===== src/rtl/spi_rx_16.sv =====
// -----------------------------------------------------------------------------
// spi_rx_16
//   SPI receive end for the serial link driven by the SPI transmitter. A frame
//   is marked by cs_n low. mosi is sampled MSB first on each sclk rising edge,
//   and a DATA_W-bit word is rebuilt from it. The first LEAD_BITS cs_n-low
//   slots of each frame carry stale data and are skipped. Each completed word
//   is held on a valid/ready output until it is accepted.
//
//   This block runs in the transmitter's sclk domain, so it has no
//   synchronizers.
//
// Ports
//   sclk        clock; all logic runs on the rising edge
//   reset       synchronous, active-high reset
//   mosi        serial data
//   cs_n        frame select, active low
//   data_ready  downstream accepts data_out
//   data_out    received word (keeps its last value after acceptance)
//   data_valid  data_out holds a word that has not been accepted
//   frame_err   one-cycle pulse: cs_n rose before a full word was captured
//   overrun     one-cycle pulse: a completed word was dropped (output full)
//   rx_active   high while skipping lead slots or shifting data bits
// -----------------------------------------------------------------------------
module spi_rx_16 #(
   parameter int DATA_W    = 16,
   parameter int LEAD_BITS = 1
) (
   input  logic              sclk,
   input  logic              reset,
   input  logic              mosi,
   input  logic              cs_n,
   input  logic              data_ready,
   output logic [DATA_W-1:0] data_out,
   output logic              data_valid,
   output logic              frame_err,
   output logic              overrun,
   output logic              rx_active
);

   // Counter width is large enough to hold DATA_W+LEAD_BITS without wrapping.
   localparam int CNT_W = $clog2(DATA_W + LEAD_BITS + 1);
   localparam logic [CNT_W-1:0] LAST_BIT = CNT_W'(DATA_W - 1);
   localparam logic [CNT_W-1:0] LEAD_CNT = CNT_W'(LEAD_BITS);
   localparam logic [CNT_W-1:0] ONE      = CNT_W'(1);

   typedef enum logic [2:0] {
      WAIT_HIGH,
      IDLE,
      SKIP,
      SHIFT,
      DONE
   } state_t;

   state_t            state;
   logic [DATA_W-1:0] shift;
   logic [CNT_W-1:0]  bit_cnt;
   logic [CNT_W-1:0]  skip_cnt;

   // This is the word as it stands after the bit on the current edge is shifted in.
   logic [DATA_W-1:0] word_next;
   logic              word_done;

   assign word_next = {shift[DATA_W-2:0], mosi};
   // This edge captures bit DATA_W, so the word is complete.
   assign word_done = (state == SHIFT) && !cs_n && (bit_cnt == LAST_BIT);

   assign rx_active = (state == SKIP) || (state == SHIFT);

   always_ff @(posedge sclk) begin
      if (reset) begin
         state      <= WAIT_HIGH;
         shift      <= '0;
         bit_cnt    <= '0;
         skip_cnt   <= '0;
         data_out   <= '0;
         data_valid <= 1'b0;
         frame_err  <= 1'b0;
         overrun    <= 1'b0;
      end else begin
         frame_err <= 1'b0;
         overrun   <= 1'b0;

         case (state)
            // After a reset, the receiver waits for cs_n high. A frame cut by
            // the reset is dropped without a flag.
            WAIT_HIGH: begin
               if (cs_n)
                  state <= IDLE;
            end

            // Slot 0 of a new frame.
            IDLE: begin
               if (!cs_n) begin
                  if (LEAD_BITS == 0) begin
                     shift   <= word_next;
                     bit_cnt <= ONE;
                     state   <= SHIFT;
                  end else if (LEAD_BITS == 1) begin
                     // Slot 0 uses up the whole lead. The next slot is the MSB,
                     // so go straight to SHIFT.
                     skip_cnt <= ONE;
                     bit_cnt  <= '0;
                     state    <= SHIFT;
                  end else begin
                     skip_cnt <= ONE;
                     bit_cnt  <= '0;
                     state    <= SKIP;
                  end
               end
            end

            SKIP: begin
               if (cs_n) begin
                  frame_err <= 1'b1;
                  state     <= IDLE;
               end else begin
                  skip_cnt <= skip_cnt + ONE;
                  if (skip_cnt + ONE == LEAD_CNT) begin
                     bit_cnt <= '0;
                     state   <= SHIFT;
                  end
               end
            end

            SHIFT: begin
               if (cs_n) begin
                  // cs_n rose before the word was complete. Drop the partial word.
                  frame_err <= 1'b1;
                  state     <= IDLE;
               end else begin
                  shift   <= word_next;
                  bit_cnt <= bit_cnt + ONE;
                  if (word_done)
                     state <= DONE;
               end
            end

            // Extra low slots after a full word are ignored. One high slot is
            // enough to get ready for the next frame.
            DONE: begin
               if (cs_n)
                  state <= IDLE;
            end

            default: state <= WAIT_HIGH;
         endcase

         // Output stage. On an edge where the downstream accepts a word and a
         // new word completes, the new word is loaded straight away.
         if (data_valid && data_ready)
            data_valid <= 1'b0;

         if (word_done) begin
            if (!data_valid || data_ready) begin
               data_out   <= word_next;
               data_valid <= 1'b1;
            end else begin
               overrun <= 1'b1;
            end
         end
      end
   end

endmodule


===== config.mk =====
export PLATFORM = ihp-sg13g2
export DESIGN_NAME = spi_rx_16
export DESIGN_NICKNAME = d
export VERILOG_FILES = /design/src/rtl/spi_rx_16.sv
export SDC_FILE = /design/constraint.sdc
export NUM_CORES = 1
export LEC_CHECK = 0
export BUFFER_PORTS_ARGS = -buffer_cell sg13g2_buf_2
export CAP_MARGIN = 25
export CELL_PAD_IN_SITES_DETAIL_PLACEMENT = 1
export CELL_PAD_IN_SITES_GLOBAL_PLACEMENT = 1
export CORE_AREA = 30 30 98 168
export DETAILED_ROUTE_END_ITERATION = 7
export DIE_AREA = 0 0 128 198
export PLACE_DENSITY = 0.81
export SETUP_SLACK_MARGIN = 0.1
export SYNTH_ARGS = -nofsm -noshare
export SYNTH_HDL_FRONTEND = slang
export SYNTH_SLANG_ARGS = --single-unit

===== constraint.sdc =====
create_clock -name sclk -period 1.3 [get_ports sclk]
set_input_delay 0 -clock sclk [delete_from_list [all_inputs] [get_ports sclk]]
set_output_delay 0 -clock sclk [all_outputs]
set_load 0.02 [all_outputs]

==> qor.txt, run 1 <==
status - completed
worst slew slack as a fraction of its limit - 0.926
Top Ports - 25
All-Layer GR Usage - 0.0409
count of clock tree sinks - 47
cell type with the highest aggregate area in the netlist - sg13g2_dfrbpq_1
Worst Tran Pin Value - 185 ps
post-route clock period utilization - 0.881
TritonRoute pass-1 iters - 4
top cell type's share of synthesized area - 0.548
cell area after placement - 4800 µm²
Warnings, synthesis - 1
number of core rows - 36
maximum vdd ir drop - 6710 µV
minimum clock period - 1150 ps
number of I/O port buffers - 24
residual DRC count - 0
max-cap violation count - 0
arrival time of data at the critical path endpoint - 1260 ps
Hold Vio Cnt, Final - 0
clock tree from TritonCTS - done
initial standard-cell utilization of the core - 0.456
core footprint - 9210 µm²
weighted congestion reported at the end of routability-driven placement - 0.487
die area - 25300 µm²
type of the worst setup path - register to register
filler-free cell count of the finished design - 339
first-pass GRT wire length - 11400 µm
Setup Viol. Count Final - 0
synth-to-layout area growth - 19.9%
average detailed-routed wire length per instance - 21.5 µm
antenna violations before repair - 0
total power - 2.62 mW
via total after detailed routing - 1786
sequential cell area fraction in the yosys report - 0.548
crit end category - register
critical path required time - 1410 ps
worst setup timing slack at the placement stage - 117 ps
post-synth design cell area - 4200 µm²
clock root buffer - sg13g2_buf_4
max-slew violations - 0
total instance count after detailed placement - 324
Worst path slowest cell - sg13g2_or4_1
setup_tns - 0 ps
launching element type of the critical path - register
layout net count - 345
synthesis-stage register bit count - 47
list of cells traversed by the critical path - nand3b_1, or4_1, nor2b_2, buf_2, mux2_1
pins over their fanout limit - 0
Hold WS - 10.1 ps
PwrDens - 521 nW/µm²
synthesized area per cell - 17.5 µm²
crit-path max cell delay - 250 ps
number of clock buffers inserted by TritonCTS - 9
number of buffers on the longest clock path - 2
Clock transition at path regs - 50 ps
die span in x - 128 µm
height of the die - 198 µm
vias in the first global route - 1892
RSZ-0062 raised after global routing - true
Detail Placement HPWL - 5780 µm
largest net degree at the start of global routing - 9
Pleak - 243 nW
synth top area cells - sg13g2_dfrbpq_1, sg13g2_nor2b_1, sg13g2_mux2_1
worst setup skew after layout - 1.99 ps
Setup WS post-layout - 155 ps
post-layout utilization of the core - 0.547
antenna cell count - 0
number of well taps - 0
remaining antenna violation count after routing - 0
Layout Cell Area excl Fill - 5040 µm²
routed wire length - 7300 µm
maximum clock rate - 873 MHz
maximum fanout along the worst path - 5
HP Class - input port to register
fraction of final layout cells sized beyond drive strength 1 - 0.124
global-route congestion overflow total - 0
number of distinct library cells after synthesis - 27
drt via density - 5.27
Syn Inst Count - 240
insertion delay to the later sink of the worst-skew pair - 230 ps
Iter 0 DRT Violations - 114
htree depth - 3
predominant post-synthesis flop cell - sg13g2_dfrbpq_1
## synth_stat cells (2+ instances only)
master            n
sg13g2_nand3_1    4
sg13g2_a21oi_1   25
sg13g2_nor4_1     6
sg13g2_nor2b_1   34
sg13g2_a21o_1     4
sg13g2_and2_1     5
sg13g2_nor3_1     7
sg13g2_or2_1      3
sg13g2_nand2b_1   5
sg13g2_a221oi_1   2
sg13g2_inv_1      8
sg13g2_o21ai_1    7
sg13g2_buf_1     11
sg13g2_or4_1      2
sg13g2_mux2_1    16
sg13g2_dfrbpq_1  47
sg13g2_nand4_1    4
sg13g2_nor2_1     8
sg13g2_xnor2_1    2
sg13g2_nand2_1   33
## final cells by class
class	instances	area (µm²)
Fill cell	652	4170
Clock inverter	1	5.44
Multi-Input combinational cell	171	1720
Clock buffer	9	131
Sequential cell	47	2300
Tie cell	47	341
Inverter	8	43.5
Timing Repair Buffer	56	501
## path summary, 6_finish.rpt
path                                from                       end  slack (ps)  depth (start not counted)
setup / recovery   state[0]$_SDFFE_PP0P_  data_out[1]$_SDFFE_PP0P_         150                          5
hold / removal                data_ready        overrun$_SDFF_PP0_          10                          3
setup reg to reg   state[0]$_SDFFE_PP0P_  data_out[1]$_SDFFE_PP0P_         150                          5
hold reg to reg   shift[12]$_SDFFE_PP0P_    shift[13]$_SDFFE_PP0P_         300                          2
## registers in the layout, indices dropped and copies added (netlist names)
name,cells
bit_cnt,5
overrun,1
state,3
data_out,16
data_valid,1
shift,15
frame_err,1
skip_cnt,5
## repair_timing
action / CTS / global route
pin swaps: 0 / 1
setup buffers: 0 / 2
gates resized for setup: 1 / 7
hold endpoints to repair: 4 / 0
setup endpoints to repair: 8 / 26
hold buffers: 3 / 0
## placed cells by master (no fill, tap or decap), drive strengths merged
cell type,count
buf,62
dfrbpq,47
tiehi,47
nor2b,35
nand2,33
a21oi,25
mux2,16
inv,9
nor2,9
o21ai,7
nor3,7
nor4,6
nand2b,5
and2,5
nand4,4
a21o,4
nand3,4
or2,3
dlygate4sd3,3
a221oi,2
or4,2
xnor2,2
nand3b,1
xor2,1
## critical path, delay by kind of cell, from the launching register on
kind,cells,cell delay (ps)
multiplexers,1,170
flip-flops,1,230
AND/OR/NAND/NOR,3,490
buffers and inverters,1,140
## routing by layer
layer / global-route usage / wire length [µm] / up-vias
Metal4: 0.000545 / 108 / 0
Metal3: 0.0597 / 2970 / 10
Metal5: 0 / 0 / -
Metal2: 0.109 / 4220 / 778
Metal1: - / - / 998
## kinds of logic (layout without fill, tap and decap cells)
kind of cell              after synthesis  count (layout)  synth area share
AOI/OAI and AO/OA                      38              38            0.0880
xor gates and xnor gates                3               3            0.0104
buffers and inverters                  21              74            0.0457
DFF                                    47              47             0.548
muxes                                  16              16            0.0691
other                                   1              47           0.00173
and+or+nand+nor                       114             114             0.237
## where the power goes
| group | internal [mW] | switching (mW) | total, mW |
|---|---|---|---|
| Combinational | 0.0316 | 0.0699 | 0.102 |
| Clock | 0.257 | 0.302 | 0.558 |
| Sequential | 1.96 | 0.00565 | 1.96 |
| Total | 2.25 | 0.377 | 2.62 |
Note: power is estimated with default switching activity, not from simulation.
==> run 2: changes to the inputs <==
==> constraint.sdc (replaced) <==
create_clock -name sclk -period 1.3 [get_ports sclk]
set_input_delay 0.26 -clock sclk [delete_from_list [all_inputs] [get_ports sclk]]
set_output_delay 0.26 -clock sclk [all_outputs]
set_load 0.02 [all_outputs]
==> qor.txt, run 2 (synthesized netlist as in run 1, its figures left out) <==
arrival time of data at the critical path endpoint - 870 ps (-390 ps)
Pleak - 249 nW (+2.5%)
All-Layer GR Usage - 0.0433 (+0.00233)
WHS Path Cells - 2 (-1)
terminus of the critical flop-to-flop path - data_out[0]$_SDFFE_PP0P_
htree depth - 3 (unchanged)
antenna violations before repair - 0 (unchanged)
number of well taps - 0 (unchanged)
Setup Viol. Count Final - 0 (unchanged)
Worst Tran Pin Value - 205 ps (+19.7 ps)
maximum clock rate - 887 MHz (+1.6%)
post-route clock period utilization - 0.867 (-0.0137)
maximum vdd ir drop - 4730 µV (-30%)
Clock transition at path regs - 40 ps (about the same)
number of core rows - 36 (unchanged)
count of clock tree sinks - 47 (unchanged)
pins over their fanout limit - 0 (unchanged)
stages on the worst setup path - 5 (unchanged)
status - completed
via total after detailed routing - 1797 (+0.62%)
PwrDens - 526 nW/µm² (+1.1%)
worst setup skew after layout - 3.12 ps (+1.13 ps)
remaining antenna violation count after routing - 0 (unchanged)
setup slack, reg-to-reg - 170 ps (+20 ps)
height of the die - 198 µm (unchanged)
die span in x - 128 µm (unchanged)
Switching Share - 0.144 (+0.000712)
post-route Metal2 wirelength - 4550 µm (+7.7%)
# Post-CTS Setup Buffers - 0 (unchanged)
critical path's most frequent cell - sg13g2_buf_2
highest metal layer used by the detailed router - Metal4
maximum fanout along the worst path - 7 (+2)
part of the total power dissipated in combinational logic - 0.039 (about the same)
startpoint of the worst setup timing path - state[1]$_SDFFE_PP0P_
worst slew slack as a fraction of its limit - 0.918 (-0.00784)
max-cap violation count - 0 (unchanged)
synth-to-layout area growth - 18.6%
internal power - 2.25 mW (about the same)
minimum clock period - 1130 ps (-17.8 ps)
registers with the most flip-flops - data_out (16), shift (15)
launching element type of the critical path - register
count of buffer and inverter cells on the critical path - 4 (+3)
setup_tns - 0 ps (unchanged)
antenna cell count - 0 (unchanged)
RSZ-0062 raised after global routing - true
initial standard-cell utilization of the core - 0.456 (unchanged)
DR WL Metal4 - 74 µm (-31%)
WL Metal3 - 2950 µm (-0.71%)
clock tree from TritonCTS - done
Detail Placement HPWL - 5910 µm (+2.2%)
core footprint - 9210 µm² (unchanged)
vias in the first global route - 1872 (-1.1%)
total power - 2.62 mW (about the same)
fraction of final layout cells sized beyond drive strength 1 - 0.126 (+0.00185)
number of I/O port buffers - 24 (unchanged)
insertion delay to the later sink of the worst-skew pair - 240 ps (about the same)
cell class contributing the biggest share of worst-path delay - buffers and inverters
residual DRC count - 0 (unchanged)
number of buffers on the longest clock path - 2 (unchanged)
crit-path max cell delay - 190 ps (-60 ps)
TritonRoute pass-1 iters - 4 (unchanged)
largest net degree at the start of global routing - 9 (unchanged)
number of clock buffers inserted by TritonCTS - 9 (unchanged)
global-route congestion overflow total - 0 (unchanged)
list of cells traversed by the critical path - buf_2, buf_8, inv_1, nor2_1, buf_2
fill cell total of the finished layout - 634 (-2.8%)
most flop-heavy register - data_out
switching power summed over all nets - 0.379 mW (+0.51%)
max-slew violations - 0 (unchanged)
Iter 0 DRT Violations - 61 (-46%)
HP Class - input port to register
highest-count cells in the layout ignoring fill and taps - sg13g2_dfrbpq_1, sg13g2_tiehi, sg13g2_nor2b_1
source of the worst register-to-register timing path - bit_cnt[0]$_SDFFE_PP0P_
clock root buffer - sg13g2_buf_4
first-pass GRT wire length - 12000 µm (+5.4%)
layout net count - 340 (-1.4%)
Hold WS - 198 ps (+188 ps)
start point of the worst min-delay path - reset
clock network fraction of design power - 0.213 (about the same)
die area - 25300 µm² (unchanged)
drt via density - 5.38 (+2.1%)
type of the worst setup path - register to output port
Worst path slowest cell - sg13g2_dfrbpq_1
critical path required time - 1040 ps (-370 ps)
routed wire length - 7570 µm (+3.7%)
register share of total power - 0.748 (about the same)
capture endpoint of the worst hold path - shift[1]$_SDFFE_PP0P_
Top Ports - 25 (unchanged)
weighted congestion reported at the end of routability-driven placement - 0.484 (-0.70%)
average detailed-routed wire length per instance - 22.7 µm (+5.2%)
crit end category - output port
number of flip-flops under the largest register name - 16 (unchanged)
number of cell instances on the worst register-to-register path - 5 (unchanged)
Hold Vio Cnt, Final - 0 (unchanged)
[run 2: cell count changes in the layout (fill, tap and decap cells not counted), sizes merged]
cell | previous run | this run
dlygate4sd3 | 3 | 0
buf | 62 | 60
[run 2: metrics by stage]
| stage | util | cells | setup slack (ps) | instance area, µm² |
|---|---|---|---|---|
| 3_3_place_gp | 0.522 | 324 | 133 | 4810 |
| 5_1_grt | 0.542 | 334 | 92.1 | 4990 |
| 4_1_cts | 0.537 | 334 | 114 | 4950 |
| 2_1_floorplan | - | 286 | 133 | 4540 |
| 3_5_place_dp | 0.522 | 324 | 98.6 | 4810 |
| 6_report | 0.542 | 334 | 173 | 4990 |
[run 2: layout make-up]
| class | instances | area, µm² | area share |
|---|---|---|---|
| inverters | 8 | 43.5 | 0.00873 |
| multi-input cells | 171 | 1720 | 0.344 |
| clock buffers | 9 | 131 | 0.0262 |
| tie cells | 47 | 341 | 0.0684 |
| clock inverters | 1 | 5.44 | 0.00109 |
| flip-flops and latches | 47 | 2300 | 0.462 |
| repair buffers | 51 | 448 | 0.0899 |
[run 2: worst reg2reg max path: stages (launching register included)]
cell,delay (ps)
sg13g2_dfrbpq_1,240
sg13g2_nand3_1,110
sg13g2_or4_1,260
sg13g2_nor2b_2,90
sg13g2_buf_4,150
sg13g2_mux2_1,170
[run 2: timing repair]
item | 4_1_cts | 5_1_grt
hold buffers | 0 | 0
resized for setup | 2 | 5
pin swaps | 0 | 1
endpoints found under the setup margin | 1 | 18
[run 2: metal layers]
layer	global-route usage	up-vias
Metal5	0	-
Metal4	0	0
Metal3	0.0581	16
Metal2	0.122	792
Metal1	-	989
[run 2: worst max-delay path by stage]
stage / endpoint / slack [ps]
after CTS: data_out[0]$_SDFFE_PP0P_ / 110
final: rx_active / 170
after global routing: rx_active / 90
after global placement: data_out[7]$_SDFFE_PP0P_ / 130
after detailed placement: data_out[3]$_SDFFE_PP0P_ / 100
after floorplan: data_out[10]$_SDFFE_PP0P_ / 130
[run 2: power groups by stage]
stage / combinational (mW) / sequential (mW) / clock [mW]
2_1_floorplan: 0.0646 / 1.99 / 0
3_3_place_gp: 0.0909 / 1.99 / 0
3_5_place_dp: 0.0950 / 1.99 / 0
4_1_cts: 0.0965 / 1.96 / 0.585
5_1_grt: 0.115 / 1.96 / 0.634
6_report: 0.102 / 1.96 / 0.559
